**src/rtl/hdlverifier_playback_data.sv**
```systemverilog
// Playback buffer: serial words from the JTAG controller are packed into an
// internal RAM and later replayed to the user design, one word per clock enable.
module hdlverifier_playback_data #(
  parameter int DATA_WIDTH = 8,
  parameter int ADDR_WIDTH = 5
) (
  input  logic                  clk,
  input  logic                  reset,
  input  logic                  shift_in_state,
  input  logic                  shift_in_en,
  input  logic                  shift_in_data,
  input  logic                  run,
  input  logic                  loop,
  input  logic [ADDR_WIDTH-1:0] window_size,
  input  logic                  clk_enable,
  output logic [DATA_WIDTH-1:0] data,
  output logic                  data_valid,
  output logic                  flag_done,
  output logic                  flag_overflow,
  output logic [ADDR_WIDTH:0]   words_loaded
);

  localparam int DEPTH = 2 ** ADDR_WIDTH;
  localparam int BC_W  = (DATA_WIDTH > 1) ? $clog2(DATA_WIDTH) : 1;
  localparam logic [BC_W-1:0]     BC_LAST = BC_W'(DATA_WIDTH - 1);
  localparam logic [ADDR_WIDTH:0] FULL    = (ADDR_WIDTH + 1)'(DEPTH);

  typedef enum logic [1:0] {S_IDLE, S_PLAY, S_DONE} state_t;

  state_t                r_state;
  logic [DATA_WIDTH-1:0] r_mem [DEPTH];
  logic [DATA_WIDTH-1:0] r_data;
  logic [DATA_WIDTH-1:0] r_shift_reg;
  logic [BC_W-1:0]       r_bitcount;
  logic [ADDR_WIDTH-1:0] r_waddr;
  logic [ADDR_WIDTH-1:0] r_raddr;
  logic [ADDR_WIDTH-1:0] r_win_q;
  logic [ADDR_WIDTH:0]   r_words_loaded;
  logic                  r_run_d1;
  logic                  r_sis_d1;
  logic                  r_data_valid;
  logic                  r_flag_done;
  logic                  r_flag_overflow;

  logic [DATA_WIDTH-1:0] w_shift_word;
  logic                  w_word_done;
  logic                  w_has_room;
  logic                  w_we;
  logic                  w_rd_en;
  logic                  w_run_rise;

  // The incoming bit enters at the MSB so the first bit shifted lands in the LSB.
  assign w_shift_word = {shift_in_data, r_shift_reg[DATA_WIDTH-1:1]};
  assign w_word_done  = (r_state == S_IDLE) && shift_in_state && shift_in_en &&
                        (r_bitcount == BC_LAST);
  // Writes are gated by the word count, so waddr wrapping never overwrites.
  assign w_has_room   = (r_words_loaded < FULL);
  assign w_we         = reset && w_word_done && w_has_room;
  assign w_rd_en      = reset && (r_state == S_PLAY) && run && clk_enable;
  assign w_run_rise   = run && !r_run_d1;

  // RAM write port; contents deliberately survive reset.
  always_ff @(posedge clk) begin
    if (w_we) begin
      r_mem[r_waddr] <= w_shift_word;
    end
  end

  // Registered RAM read feeding the played-back word; holds when not enabled.
  always_ff @(posedge clk) begin
    if (!reset) begin
      r_data <= '0;
    end else if (w_rd_en) begin
      r_data <= r_mem[r_raddr];
    end
  end

  // Control FSM: load path in IDLE, sequencing in PLAY, handshake in DONE.
  always_ff @(posedge clk) begin
    if (!reset) begin
      r_state         <= S_IDLE;
      r_shift_reg     <= '0;
      r_bitcount      <= '0;
      r_waddr         <= '0;
      r_raddr         <= '0;
      r_win_q         <= '0;
      r_words_loaded  <= '0;
      r_run_d1        <= 1'b0;
      r_sis_d1        <= 1'b0;
      r_data_valid    <= 1'b0;
      r_flag_done     <= 1'b0;
      r_flag_overflow <= 1'b0;
    end else begin
      r_run_d1 <= run;
      r_sis_d1 <= shift_in_state;
      case (r_state)
        S_IDLE: begin
          r_data_valid <= 1'b0;
          if (!shift_in_state) begin
            // Leaving shift-in discards any partial word.
            r_bitcount  <= '0;
            r_shift_reg <= '0;
          end else begin
            if (!r_sis_d1) begin
              r_waddr         <= '0;
              r_words_loaded  <= '0;
              r_flag_overflow <= 1'b0;
            end
            if (shift_in_en) begin
              r_shift_reg <= w_shift_word;
              if (r_bitcount == BC_LAST) begin
                r_bitcount <= '0;
                if (w_has_room) begin
                  r_waddr        <= r_waddr + 1'b1;
                  r_words_loaded <= r_words_loaded + 1'b1;
                end else begin
                  r_flag_overflow <= 1'b1;
                end
              end else begin
                r_bitcount <= r_bitcount + 1'b1;
              end
            end
          end
          // A completing word is still written above; playback starts after it.
          if (w_run_rise) begin
            r_win_q     <= window_size;
            r_raddr     <= '0;
            r_bitcount  <= '0;
            r_shift_reg <= '0;
            r_state     <= S_PLAY;
          end
        end
        S_PLAY: begin
          if (!run) begin
            r_data_valid <= 1'b0;
            r_state      <= S_IDLE;
          end else if (clk_enable) begin
            r_data_valid <= 1'b1;
            if (r_raddr == r_win_q) begin
              if (loop) begin
                r_raddr <= '0;
              end else begin
                r_state     <= S_DONE;
                r_flag_done <= 1'b1;
              end
            end else begin
              r_raddr <= r_raddr + 1'b1;
            end
          end else begin
            r_data_valid <= 1'b0;
          end
        end
        S_DONE: begin
          r_data_valid <= 1'b0;
          // run must fall before another rising edge can start playback.
          if (!run) begin
            r_flag_done <= 1'b0;
            r_state     <= S_IDLE;
          end
        end
        default: r_state <= S_IDLE;
      endcase
    end
  end

  assign data          = r_data;
  assign data_valid    = r_data_valid;
  assign flag_done     = r_flag_done;
  assign flag_overflow = r_flag_overflow;
  assign words_loaded  = r_words_loaded;

endmodule

```
**config.mk**
```make
export PLATFORM = ihp-sg13g2
export DESIGN_NAME = hdlverifier_playback_data
export DESIGN_NICKNAME = d
export VERILOG_FILES = /design/src/rtl/hdlverifier_playback_data.sv
export SDC_FILE = /design/constraint.sdc
export NUM_CORES = 1
export LEC_CHECK = 0
export ABC_CLOCK_PERIOD_IN_PS = 3900
export BUFFER_PORTS_ARGS = -buffer_cell sg13g2_buf_2
export CAP_MARGIN = 30
export CORE_AREA = 20 20 344 347
export DETAILED_ROUTE_END_ITERATION = 8
export DIE_AREA = 0 0 364 367
export PLACE_DENSITY_LB_ADDON = 0.12
export REMOVE_ABC_BUFFERS = 1
export SYNTH_ARGS = -nofsm -noshare
export SYNTH_HDL_FRONTEND = slang
export SYNTH_SLANG_ARGS = --single-unit
```
**constraint.sdc**
```tcl
create_clock -name clk -period 3.9 [get_ports clk]
set_input_delay 0.195 -clock clk [delete_from_list [all_inputs] [get_ports clk]]
set_output_delay 0.195 -clock clk [all_outputs]
set_load 0.03 [all_outputs]
```
Word level (Yosys, flattened, before mapping)
Memory sizes are Yosys's and may differ from the RTL's. A register that Yosys moved wholly into a read port is not among the register bits.
Index checks and enable logic that the tools add are counted.
{"block": "totals", "regBits": 39, "mem_bits_rw": 256, "wordCells": 98, "memories": 1}
{"memory": "r_mem", "depth": 32, "word_bits": 8, "rd": 1, "rd_clocked_by_memory_dff": 1, "write_ports": 1, "line": "31", "rtl": "logic [DATA_WIDTH-1:0] r_mem [DEPTH];"}
{"block": "op_classes", "addsub": 4, "order_cmp": 1, "n_eq_ne": 15, "mux": 43, "reduce_logical": 22}
{"op": "$mux 5", "n": 9}
{"op": "$mux 6", "n": 4}
{"op": "$mux 8", "n": 3}
{"op": "$mux 1", "n": 13}
{"op": "$mux 2", "n": 6}
{"op": "$mux 3", "n": 4}
{"op": "$add 5x1->5 const B", "n": 2}
{"op": "$ne 2x2->1 const B", "n": 5}
{"op": "$pmux 5 s2", "n": 1}
{"op": "$reduce_and 5->1", "n": 2}
{"op": "$logic_and 1x1->1", "n": 9}
{"op": "$ne 3x3->1 const B", "n": 3}
{"op": "$add 6x1->6 const B", "n": 1}
{"op": "$lt 6x6->1 const B", "n": 1}
{"op": "$pmux 2 s3", "n": 1}
{"op": "$reduce_and 2->1", "n": 3}
{"op": "$reduce_and 6->1", "n": 1}
{"op": "$reduce_bool 2->1", "n": 3}
{"op": "$eq 5x5->1", "n": 1}
{"op": "$pmux 1 s2", "n": 2}
{"op": "$add 3x1->3 const B", "n": 1}
{"op": "$eq 3x3->1 const B", "n": 1}
{"op": "$ne 3x1->1 const B", "n": 1}
{"op": "$ne 3x2->1 const B", "n": 1}
{"op": "other kinds (6)", "n": 7}

Logic depth before layout (Yosys ltp)
Gate-level depths: netlist of run 1.
{"block": "depth", "ltp_word": 8, "mapped_depth": 10}

Least setup slack after synthesis of run 1
OpenSTA, ideal clock, no wires.
{"block": "synth_path", "path_type": "register to register", "from": "register r_raddr[0]", "to": "register r_data[3], in the netlist data[3], read port of r_mem", "setup_ns": 0.125, "arrival_time_ns": 1.231, "required_ns": 3.775, "setup_slack_ns": 2.544, "stages_incl_launch_ff": 8, "path_buffers": 3, "cell_sequence": "dfrbpq_1 -> buf_2 -> buf_2 -> buf_2 -> mux4_1 -> nand2b_1 -> a221oi_1 -> a21oi_1"}
{"element": "from (decl)", "line": "36", "rtl": "logic [ADDR_WIDTH-1:0] r_raddr;"}
{"element": "from (signal assigned)", "line": "147", "rtl": "r_raddr <= r_raddr + 1'b1;"}
{"element": "to (decl)", "line": "32", "rtl": "logic [DATA_WIDTH-1:0] r_data;"}

Worst setup path in the final report of run 1
{"block": "layout_path", "from": "register r_bitcount[0]", "to": "memory r_mem[23][1]"}
{"block": "layout_between", "elab_chain_len": 6}
{"element": "from (decl)", "line": "34", "rtl": "logic [BC_W-1:0] r_bitcount;"}
{"element": "from (signal assigned)", "line": "120", "rtl": "r_bitcount <= r_bitcount + 1'b1;"}
{"element": "$eq 3x3->1", "line": "55", "rtl": "(r_bitcount == BC_LAST);"}
{"element": "$logic_and 1x1->1", "line": "54", "rtl": "assign w_word_done = (r_state == S_IDLE) && shift_in_state && shift_in_en &&"}
{"element": "$logic_and 1x1->1 (2 in a row)", "line": "58", "rtl": "assign w_we = reset && w_word_done && w_has_room;"}
{"element": "$mux 1", "line": "64", "rtl": "if (w_we) begin"}
{"element": "$mux 1 (not written as such)", "line": "65", "rtl": "r_mem[r_waddr] <= w_shift_word;"}
{"element": "to (decl)", "line": "31"}
Every way passes these cells.

==> summary.txt, run 1 <==
Clock tree
  – Post-cts gate resize count: 0
  – Clock transition at the register clock pins on the worst setup and hold paths after CTS: 0.03 ns
  – Deepest clock path buffer count: 3
  – Clock tree from TritonCTS: done
  – Clock latency on the worst-skew pair: 0.27 ns
  – Buffer type at the clock tree root: sg13g2_buf_16
  – Clock buffer count from CTS: 47
  – Post-CTS setup buffer count: 0
  – Sinks on the clock net: 302
  – Number of H-tree levels: 3
  – Number of hold-repair buffers added at the cts stage: 0

Floorplan
  – Chip height: 367 um
  – Core area: 0.104 sq mm
  – Horiz. Die Dim: 364 um
  – Total die area: 0.134 sq mm
  – I/O pins: 30
  – Well-tap cell count: 0
  – Initial core utilization: 25.0%
  – Standard-cell rows: 85

Drt
  – Number of vias per cell: 5.92
  – Number of detailed-route iterations in the first pass: 4
  – Drt drc: 0
  – Violation count after the first detailed-routing iteration: 321
  – Overall via count from detail_route: 8,367
  – Post-DRT Antenna Nets: 0
  – Aggregate routed wire length: 53.8 mm
  – Post-detailed-route wirelength per cell: 38.1 um

Placed design
  – Number of input and output port buffers inserted: 29
  – Worst slack at placement: 1.42 ns
  – Placed wire-length estimate: 38.9 mm
  – GP Congestion: 0.459

Setup path
  – Cell depth of the worst flop-to-flop path: 6
  – Capturing element of the worst setup path: r_mem[23][1]
  – Critical register-to-register path startpoint: r_bitcount[0]
  – Kind of capture point of the worst setup path: flip-flop
  – Arr. time, crit path: 2.56 ns
  – Setup Crit Path Kind: flip-flop to flip-flop
  – Slack of the worst reg-to-reg path: 1.49 ns
  – Required time of the critical path: 4.05 ns
  – Worst reg2reg path endpoint: r_mem[23][1]
  – Max Fanout on Critical Path: 8
  – Crit. Startpoint: r_bitcount[0]
  – CP Launch Type: flip-flop

Global routing
  – Metal4 track demand over resource in global routing: 0%
  – Routing usage on Metal3: 9.37%
  – Top Usage Layer GRT: Metal2
  – Antenna violations before repair: 0
  – Maximum number of pins on one net before global-route repair: 9
  – Global routing usage on Metal2: 12.3%
  – GRT Util Overall: 5.34%
  – Vias in the first global route: 9,355
  – First-pass GRT wire length: 77.6 mm
  – Gr ovfl total: 0

Timing
  – Final hold slack: 0.0982 ns
  – Final Critical Period: 2.41 ns
  – Fin Clk Skew: 0.00548 ns
  – Number of endpoints failing setup at the final stage: 0
  – Max frequency: 0.416 GHz
  – Relative slew slack: 45.3%
  – Setup repair after global routing missed its margin: no
  – Total negative slack: 0 ns
  – Slew at the pin closest to its max-slew limit: 1.37 ns
  – Max-fanout violation count: 0
  – Final hold violation count: 0
  – Count of final max-slew check failures: 0
  – Worst Setup Slack, final: 1.49 ns
  – Tcrit/Tclk final: 61.7%

Logic synthesis
  – Synthesized area divided by synthesized cell count: 24.8 sq um
  – Number of instances in the synthesized netlist: 1,050
  – #FFs+latches synth: 302
  – Number of distinct standard cells referenced by the synthesized netlist: 34
  – Post-synthesis instance area: 0.0260 sq mm
  – Commonest cells in the synthesized netlist: 302 x sg13g2_dfrbpq_1, 274 x sg13g2_mux2_1, 69 x sg13g2_buf_1, 66 x sg13g2_mux4_1, 43 x sg13g2_nor2_1
  – Share of the synthesized area in the top cell type: 56.9%
  – Number of synthesis warnings: 1
  – Top-count cell post-synth: sg13g2_dfrbpq_1
  – Cell types with the largest area share after synthesis: sg13g2_dfrbpq_1 57%, sg13g2_mux2_1 19%, sg13g2_mux4_1 9.7%, sg13g2_buf_1 1.9%, sg13g2_buf_2 1.3%
  – Seq/Total Area, Yosys: 56.9%
  – Main flop type after synthesis: sg13g2_dfrbpq_1
  – Synth area leader: sg13g2_dfrbpq_1

Final layout
  – Flip-flop count of the largest register after layout: 256
  – Layout Area Growth over Synthesis: 16.8%
  – Net total in the final layout: 1,425
  – Util after Layout: 29.2%
  – Share of layout cells above drive strength 1: 5.94%
  – Number of diodes: 0

Flow run
  – Max-cap check violation count: 0

Worst hold path
  – Worst hold start: window_size[1]
  – Hold WC Path Type: primary input to flip-flop

Outcome
  – Result of the run: complete, no violations

Pwr
  – Max IR drop VDD: 2.74 mV
  – Leakage: 4760 nW
  – Cell Pwr Density: 235 mW/mm^2
metrics by stage:
stage / total power [mW] / cell area (sq um) / std cells
6_report: 7.14 / 30400 / 1413
5_1_grt: 7.32 / 30400 / 1413
4_1_cts: 7.19 / 30400 / 1413
3_5_place_dp: 4.37 / 28200 / 1363
3_3_place_gp: 4.37 / 28200 / 1363
2_1_floorplan: 4.34 / 27200 / 1235
cells by family (layout without fill, tap and decap cells):
family / after synthesis / count (layout) / synth area share [%]
xor gates and xnor gates: 12 / 12 / 0.670
other: 1 / 302 / 0.0279
and+or+nand+nor: 204 / 204 / 7.02
muxes: 340 / 340 / 28.8
DFF: 302 / 302 / 56.9
AOI/OAI and AO/OA: 63 / 63 / 2.47
buffers and inverters: 128 / 190 / 4.16
placed cells by master (no fill, tap or decap), types with 12 or more instances in the layout:
master / count
sg13g2_nand4_1: 15
sg13g2_dfrbpq_1: 302
sg13g2_inv_1: 12
sg13g2_tiehi: 302
sg13g2_nor2_1: 43
sg13g2_nand2b_1: 21
sg13g2_nor3_1: 14
sg13g2_nand3_1: 23
sg13g2_mux4_1: 66
sg13g2_o21ai_1: 17
sg13g2_a21oi_1: 27
sg13g2_buf_1: 98
sg13g2_mux2_1: 274
sg13g2_buf_2: 30
sg13g2_nand2_1: 42
sg13g2_buf_16: 49
critical path, stage by stage, from the launching register on:
cell,delay (ns)
sg13g2_dfrbpq_1,0.23
sg13g2_and4_1,0.19
sg13g2_nand4_1,0.20
sg13g2_buf_1,0.20
sg13g2_buf_1,0.19
sg13g2_nor3_1,0.94
sg13g2_mux2_1,0.33
worst min path at each step:
stage                          endpoint  depth (start not counted)
after global routing         r_win_q[0]                          3
final                        r_win_q[1]                          3
after CTS                    r_win_q[1]                          3
after detailed placement  flag_overflow                          2
after global placement    flag_overflow                          2
after floorplan                 data[3]                          2
metal layers:
| layer | vias up | part of all wire (%) | wire, um |
|---|---|---|---|
| Metal5 | - | 0.013 | 7 |
| Metal4 | 2 | 0.68 | 367 |
| Metal3 | 45 | 48 | 25900 |
| Metal2 | 3803 | 51 | 27500 |
| Metal1 | 4517 | - | - |
cell type report:
type	instances	area, sq um
Timing Repair Buffer	128	983
Clock buffer	49	2220
Sequential cell	302	14800
Clock inverter	1	7.26
Fill cell	6687	73600
Inverter	12	65.3
Multi-Input combinational cell	619	10100
Tie cell	302	2190
power by group:
part	internal (mW)	total, mW	switching, mW
logic	0.0448	0.127	0.0817
clock network	1.83	2.81	0.974
registers	4.20	4.21	0.00511
total	6.08	7.14	1.06
Power figures use the tool's default switching activity.
==> run 2: changes to the inputs <==
--- a/config.mk
+++ b/config.mk
@@ -5,7 +5,7 @@
 export SDC_FILE = /design/constraint.sdc
 export NUM_CORES = 1
 export LEC_CHECK = 0
-export ABC_CLOCK_PERIOD_IN_PS = 3900
+export ABC_CLOCK_PERIOD_IN_PS = 2000
 export BUFFER_PORTS_ARGS = -buffer_cell sg13g2_buf_2
 export CAP_MARGIN = 30
 export CORE_AREA = 20 20 344 347
==> constraint.sdc (replaced) <==
create_clock -name clk -period 2 [get_ports clk]
set_input_delay 0.1 -clock clk [delete_from_list [all_inputs] [get_ports clk]]
set_output_delay 0.1 -clock clk [all_outputs]
set_load 0.03 [all_outputs]
==> run 2 against run 1 <==
Effect of this change:
- hold slack gained 0.016 ns
- critical endpoint is now r_mem[5][7]
- critical path type unchanged
- largest power group unchanged
- clock skew is essentially flat
- clock power grew 94%
- global-route usage grew 0.13 points
==> summary.txt, run 2 (synthesis results as in run 1) <==
Floorplan
  – I/O pins: 30
  – Initial core utilization: 25.0%
  – Core area: 0.104 sq mm
  – Total die area: 0.134 sq mm
  – Well-tap cell count: 0
  – Standard-cell rows: 85
  – Chip height: 367 um
  – Horiz. Die Dim: 364 um

Setup path
  – CP Launch Type: flip-flop
  – Max Fanout on Critical Path: 8
  – Ordered cell list for the critical path: and4_1 -> nand4_1 -> buf_2 -> buf_1 -> nor4_1 -> buf_2 -> mux2_1
  – Kind of capture point of the worst setup path: flip-flop
  – Critical register-to-register path startpoint: r_bitcount[0]
  – Setup Crit Path Kind: flip-flop to flip-flop
  – Required time of the critical path: 2.16 ns
  – Slack of the worst reg-to-reg path: 0.23 ns
  – Delay contributed by the slowest stage of the critical path: 0.25 ns
  – Cell at the slowest stage of the critical path: sg13g2_buf_2
  – Worst reg2reg path endpoint: r_mem[5][7]
  – Cell depth of the worst flop-to-flop path: 7
  – Arr. time, crit path: 1.93 ns
  – Cell occurring most often along the worst timing path: sg13g2_buf_2

Clock tree
  – Sinks on the clock net: 302
  – Deepest clock path buffer count: 3
  – Post-cts gate resize count: 0
  – Clock transition at the register clock pins on the worst setup and hold paths after CTS: 0.03 ns
  – Buffer type at the clock tree root: sg13g2_buf_16
  – Clock latency on the worst-skew pair: 0.28 ns
  – Clock tree from TritonCTS: done
  – Clock buffer count from CTS: 47
  – Post-CTS setup buffer count: 0
  – Number of H-tree levels: 3
  – Number of hold-repair buffers added at the cts stage: 6

Global routing
  – GRT Util Overall: 5.47%
  – Maximum number of pins on one net before global-route repair: 9
  – Gr ovfl total: 0
  – First-pass GRT wire length: 79.4 mm
  – Vias in the first global route: 9,557
  – Antenna violations before repair: 0

Drt
  – Aggregate routed wire length: 55.3 mm
  – Number of vias per cell: 5.93
  – Post-DRT Antenna Nets: 0
  – Overall via count from detail_route: 8,605
  – Drt drc: 0
  – Post-detailed-route wirelength per cell: 38.1 um
  – Violation count after the first detailed-routing iteration: 336
  – Number of detailed-route iterations in the first pass: 4

Pwr
  – Max IR drop VDD: 15.8 mV
  – Leakage: 4730 nW
  – Cell Pwr Density: 452 mW/mm^2
  – Post-route total power: 13.9 mW

Timing
  – Tcrit/Tclk final: 88.7%
  – Fin Clk Skew: 0.00582 ns
  – Slew at the pin closest to its max-slew limit: 0.454 ns
  – Worst Setup Slack, final: 0.226 ns
  – Relative slew slack: 81.9%
  – Final hold violation count: 0
  – Setup repair after global routing missed its margin: no
  – Number of endpoints failing setup at the final stage: 0
  – Count of final max-slew check failures: 0
  – Final Critical Period: 1.77 ns
  – Max frequency: 0.564 GHz
  – Max-fanout violation count: 0

Flow run
  – Max-cap check violation count: 0

Final layout
  – Util after Layout: 29.6%
  – Share of layout cells above drive strength 1: 8.33%
  – Non-filler cells, final: 1,452
  – Area of all placed cells without fillers: 0.0308 sq mm
  – Flip-flop count of the largest register after layout: 256
  – Net total in the final layout: 1,464
  – Number of diodes: 0
  – Layout Area Growth over Synthesis: 18.4%
  – Commonest cells after routing, fill and taps aside: 302 x sg13g2_dfrbpq_1, 302 x sg13g2_tiehi, 274 x sg13g2_mux2_1, 94 x sg13g2_buf_1

Worst hold path
  – Endpoint of the worst hold path: r_run_d1
  – Worst hold start: reset
  – Hold WC Path Type: primary input to flip-flop
  – Worst Hold Depth: 3

Placed design
  – Number of input and output port buffers inserted: 29
  – Placed wire-length estimate: 40.3 mm
  – GP Congestion: 0.458
  – Worst slack at placement: 0.223 ns
  – Total instance count after detailed placement: 1,396
  – Post-DP Area: 0.0285 sq mm

Outcome
  – Result of the run: complete, no violations
run 2: cell types whose count changed in the layout (fill, tap and decap cells not counted):
cell,before,now
sg13g2_buf_1,98,94
sg13g2_dlygate4sd3_1,0,6
sg13g2_buf_4,0,1
sg13g2_buf_2,30,66
run 2: per-layer routing:
metal	up-vias	GRT usage, %	wire length [um]
Metal1	4618	-	-
Metal2	3931	12.5	28300
Metal3	56	9.61	26400
Metal4	0	0	506
Metal5	-	0	0
run 2: worst max path at each step:
stage,from,to,slack (ns),depth (start not counted)
after CTS,r_bitcount[0],r_mem[5][7],0.18,7
final,r_bitcount[0],r_mem[5][7],0.23,7
after floorplan,r_raddr[0],r_raddr[3],-1.01,5
after global routing,r_bitcount[0],r_mem[5][0],0.10,7
after detailed placement,r_bitcount[0],r_mem[5][7],0.22,7
after global placement,r_bitcount[0],r_mem[9][2],0.26,6
run 2: final cells by class:
cell class              count  area, sq um
multi-input cells         619        10100
clock buffers              49         2220
repair buffers            167         1390
inverters                  12         65.3
fillers                  6720        73100
flip-flops and latches    302        14800
clock inverters             1         7.26
tie cells                 302         2190
run 2: report_power, final:
part | switching, mW | internal, mW
clock network | 1.89 | 3.57
logic | 0.162 | 0.0946
registers | 0.0101 | 8.20
total | 2.06 | 11.9
run 2: critical path, delay by kind of cell, from the launching register on:
family | cells | cell delay, ns
multiplexers | 1 | 0.20
flip-flops | 1 | 0.22
buffers and inverters | 3 | 0.58
AND/OR/NAND/NOR | 3 | 0.64
run 2: through the flow:
stage | setup TNS [ns] | hold WS [ns]
3_3_place_gp | 0 | 0.277
6_report | 0 | 0.114
2_1_floorplan | -25.47 | 0.187
4_1_cts | 0 | 0.0642
5_1_grt | 0 | 0.0775
3_5_place_dp | 0 | 0.279
==> run 3: changes to the inputs <==
--- a/config.mk
+++ b/config.mk
@@ -6,11 +6,11 @@
 export NUM_CORES = 1
 export LEC_CHECK = 0
 export ABC_CLOCK_PERIOD_IN_PS = 2000
-export BUFFER_PORTS_ARGS = -buffer_cell sg13g2_buf_2
+export BUFFER_PORTS_ARGS = -buffer_cell sg13g2_buf_4
 export CAP_MARGIN = 30
-export CORE_AREA = 20 20 344 347
+export CORE_AREA = 20 20 294 297
 export DETAILED_ROUTE_END_ITERATION = 8
-export DIE_AREA = 0 0 364 367
+export DIE_AREA = 0 0 314 317
 export PLACE_DENSITY_LB_ADDON = 0.12
 export REMOVE_ABC_BUFFERS = 1
 export SYNTH_ARGS = -nofsm -noshare
==> run 3 against run 2 <==
Effect of this change:
- non-clock buffer count is 16 higher
- sequential share of layout area is 0.24 points lower
- combinational power rose by 3%
- register-to-register slack barely moved
- count of clock-buffer cells in the layout is the same
- critical path type unchanged
- largest power group unchanged
==> summary.txt, run 3 (synthesis results as in run 1) <==
Drt
  – Violation count after the first detailed-routing iteration: 314
  – Post-detailed-route wirelength per cell: 34.7 um
  – Overall via count from detail_route: 8,662
  – Post-DRT Antenna Nets: 0
  – Number of detailed-route iterations in the first pass: 4
  – Aggregate routed wire length: 51.0 mm
  – Number of vias per cell: 5.90
  – Drt drc: 0

Floorplan
  – Well-tap cell count: 0
  – Initial core utilization: 34.9%
  – Total die area: 0.0995 sq mm
  – Horiz. Die Dim: 314 um
  – Standard-cell rows: 72
  – Core area: 0.0745 sq mm
  – Chip height: 317 um
  – I/O pins: 30

Timing
  – Relative slew slack: 84.0%
  – Slew at the pin closest to its max-slew limit: 0.402 ns
  – Max frequency: 0.562 GHz
  – Tcrit/Tclk final: 89.0%
  – Final hold violation count: 0
  – Max-fanout violation count: 0
  – Count of final max-slew check failures: 0
  – Setup repair after global routing missed its margin: no
  – Final Critical Period: 1.78 ns
  – Number of endpoints failing setup at the final stage: 0
  – Final hold slack: 0.0558 ns
  – Fin Clk Skew: 0.00964 ns
  – Total negative slack: 0 ns

Pwr
  – Leakage: 2890 nW
  – Cell Pwr Density: 436 mW/mm^2
  – Max IR drop VDD: 7.08 mV
  – Post-route total power: 13.5 mW

Placed design
  – Placed wire-length estimate: 37.3 mm
  – GP Congestion: 0.456
  – Number of input and output port buffers inserted: 29

Global routing
  – Gr ovfl total: 0
  – Maximum number of pins on one net before global-route repair: 9
  – GRT Util Overall: 6.68%
  – Antenna violations before repair: 0
  – First-pass GRT wire length: 74.8 mm
  – Metal4 track demand over resource in global routing: 0%
  – Vias in the first global route: 9,699
  – Routing usage on Metal3: 11.5%
  – Global routing usage on Metal2: 15.6%
  – Top Usage Layer GRT: Metal2

Setup path
  – Kind of capture point of the worst setup path: flip-flop
  – Required time of the critical path: 2.19 ns
  – Max Fanout on Critical Path: 8
  – Arr. time, crit path: 1.97 ns
  – Setup Crit Path Kind: flip-flop to flip-flop
  – CP Launch Type: flip-flop

Clock tree
  – Clock latency on the worst-skew pair: 0.31 ns
  – Clock transition at the register clock pins on the worst setup and hold paths after CTS: 0.03 ns
  – Buffer type at the clock tree root: sg13g2_buf_8
  – Deepest clock path buffer count: 3
  – Clock buffer count from CTS: 47
  – Number of H-tree levels: 3
  – Clock tree from TritonCTS: done
  – Sinks on the clock net: 302

Outcome
  – Result of the run: complete, no violations

Flow run
  – Max-cap check violation count: 0

Final layout
  – Number of diodes: 0
  – Layout Area Growth over Synthesis: 19.0%
  – Flip-flop count of the largest register after layout: 256
  – Net total in the final layout: 1,480
  – Util after Layout: 41.6%
  – Share of layout cells above drive strength 1: 7.97%
  – Commonest cells after routing, fill and taps aside: 302 x sg13g2_dfrbpq_1, 302 x sg13g2_tiehi, 274 x sg13g2_mux2_1, 113 x sg13g2_buf_1, 66 x sg13g2_mux4_1

Worst hold path
  – Hold WC Path Type: primary input to flip-flop
## run 3: cell count changes in the layout (fill, tap and decap cells not counted), sizes merged
cell,before,now
dlygate4sd3,6,7
buf,210,225
## run 3: cell type report
cell class	count	area, sq um
clock buffers	49	2030
clock inverters	1	7.26
fillers	4355	43500
inverters	12	65.3
multi-input cells	619	10100
flip-flops and latches	302	14800
tie cells	302	2190
repair buffers	183	1740
## run 3: per-stage QoR
| stage | setup WS [ns] | std cells | instance area (sq um) |
|---|---|---|---|
| floorplan | -1.01 | 1235 | 27200 |
| global placement | 0.189 | 1411 | 28800 |
| detailed placement | 0.159 | 1411 | 28800 |
| CTS | 0.143 | 1468 | 31000 |
| global route | 0.0213 | 1468 | 31000 |
| finish | 0.220 | 1468 | 31000 |
## run 3: report_power, final
part	internal, mW	total [mW]	switching, mW
logic	0.103	0.264	0.161
clock network	3.23	5.01	1.78
registers	8.20	8.21	0.00903
## run 3: per-layer routing
metal | share of wire [%] | routed length (um) | up-vias
Metal1 | - | - | 4636
Metal2 | 52 | 26300 | 3959
Metal3 | 46 | 23700 | 67
Metal4 | 1.9 | 972 | 0
Metal5 | 0 | 0 | -
## run 3: worst paths after layout
kind                               startpoint        endpoint  slack (ns)  cells after the start
worst max-delay path            r_bitcount[0]    r_mem[17][4]        0.22                      7
worst min-delay path            shift_in_data  r_shift_reg[7]        0.06                      3
worst max register to register  r_bitcount[0]    r_mem[17][4]        0.22                      7
worst min register to register  flag_overflow   flag_overflow        0.31                      2
## run 3: worst max-delay path, cell delays in order, from the launching register on
cell and delay (ns):
sg13g2_dfrbpq_1 0.23, sg13g2_and4_1 0.19, sg13g2_nand4_1 0.20, sg13g2_buf_1 0.22, sg13g2_buf_1 0.19, sg13g2_nor4_1 0.15, sg13g2_buf_1 0.26, sg13g2_mux2_1 0.21
## run 3: repair_timing
| action | 4_1_cts | 5_1_grt |
|---|---|---|
| hold buffers | 7 | 0 |
| resized for setup | 0 | 1 |
| setup endpoints to repair | 0 | 8 |
| setup buffers | 0 | 0 |
| endpoints found under the hold margin | 10 | 0 |
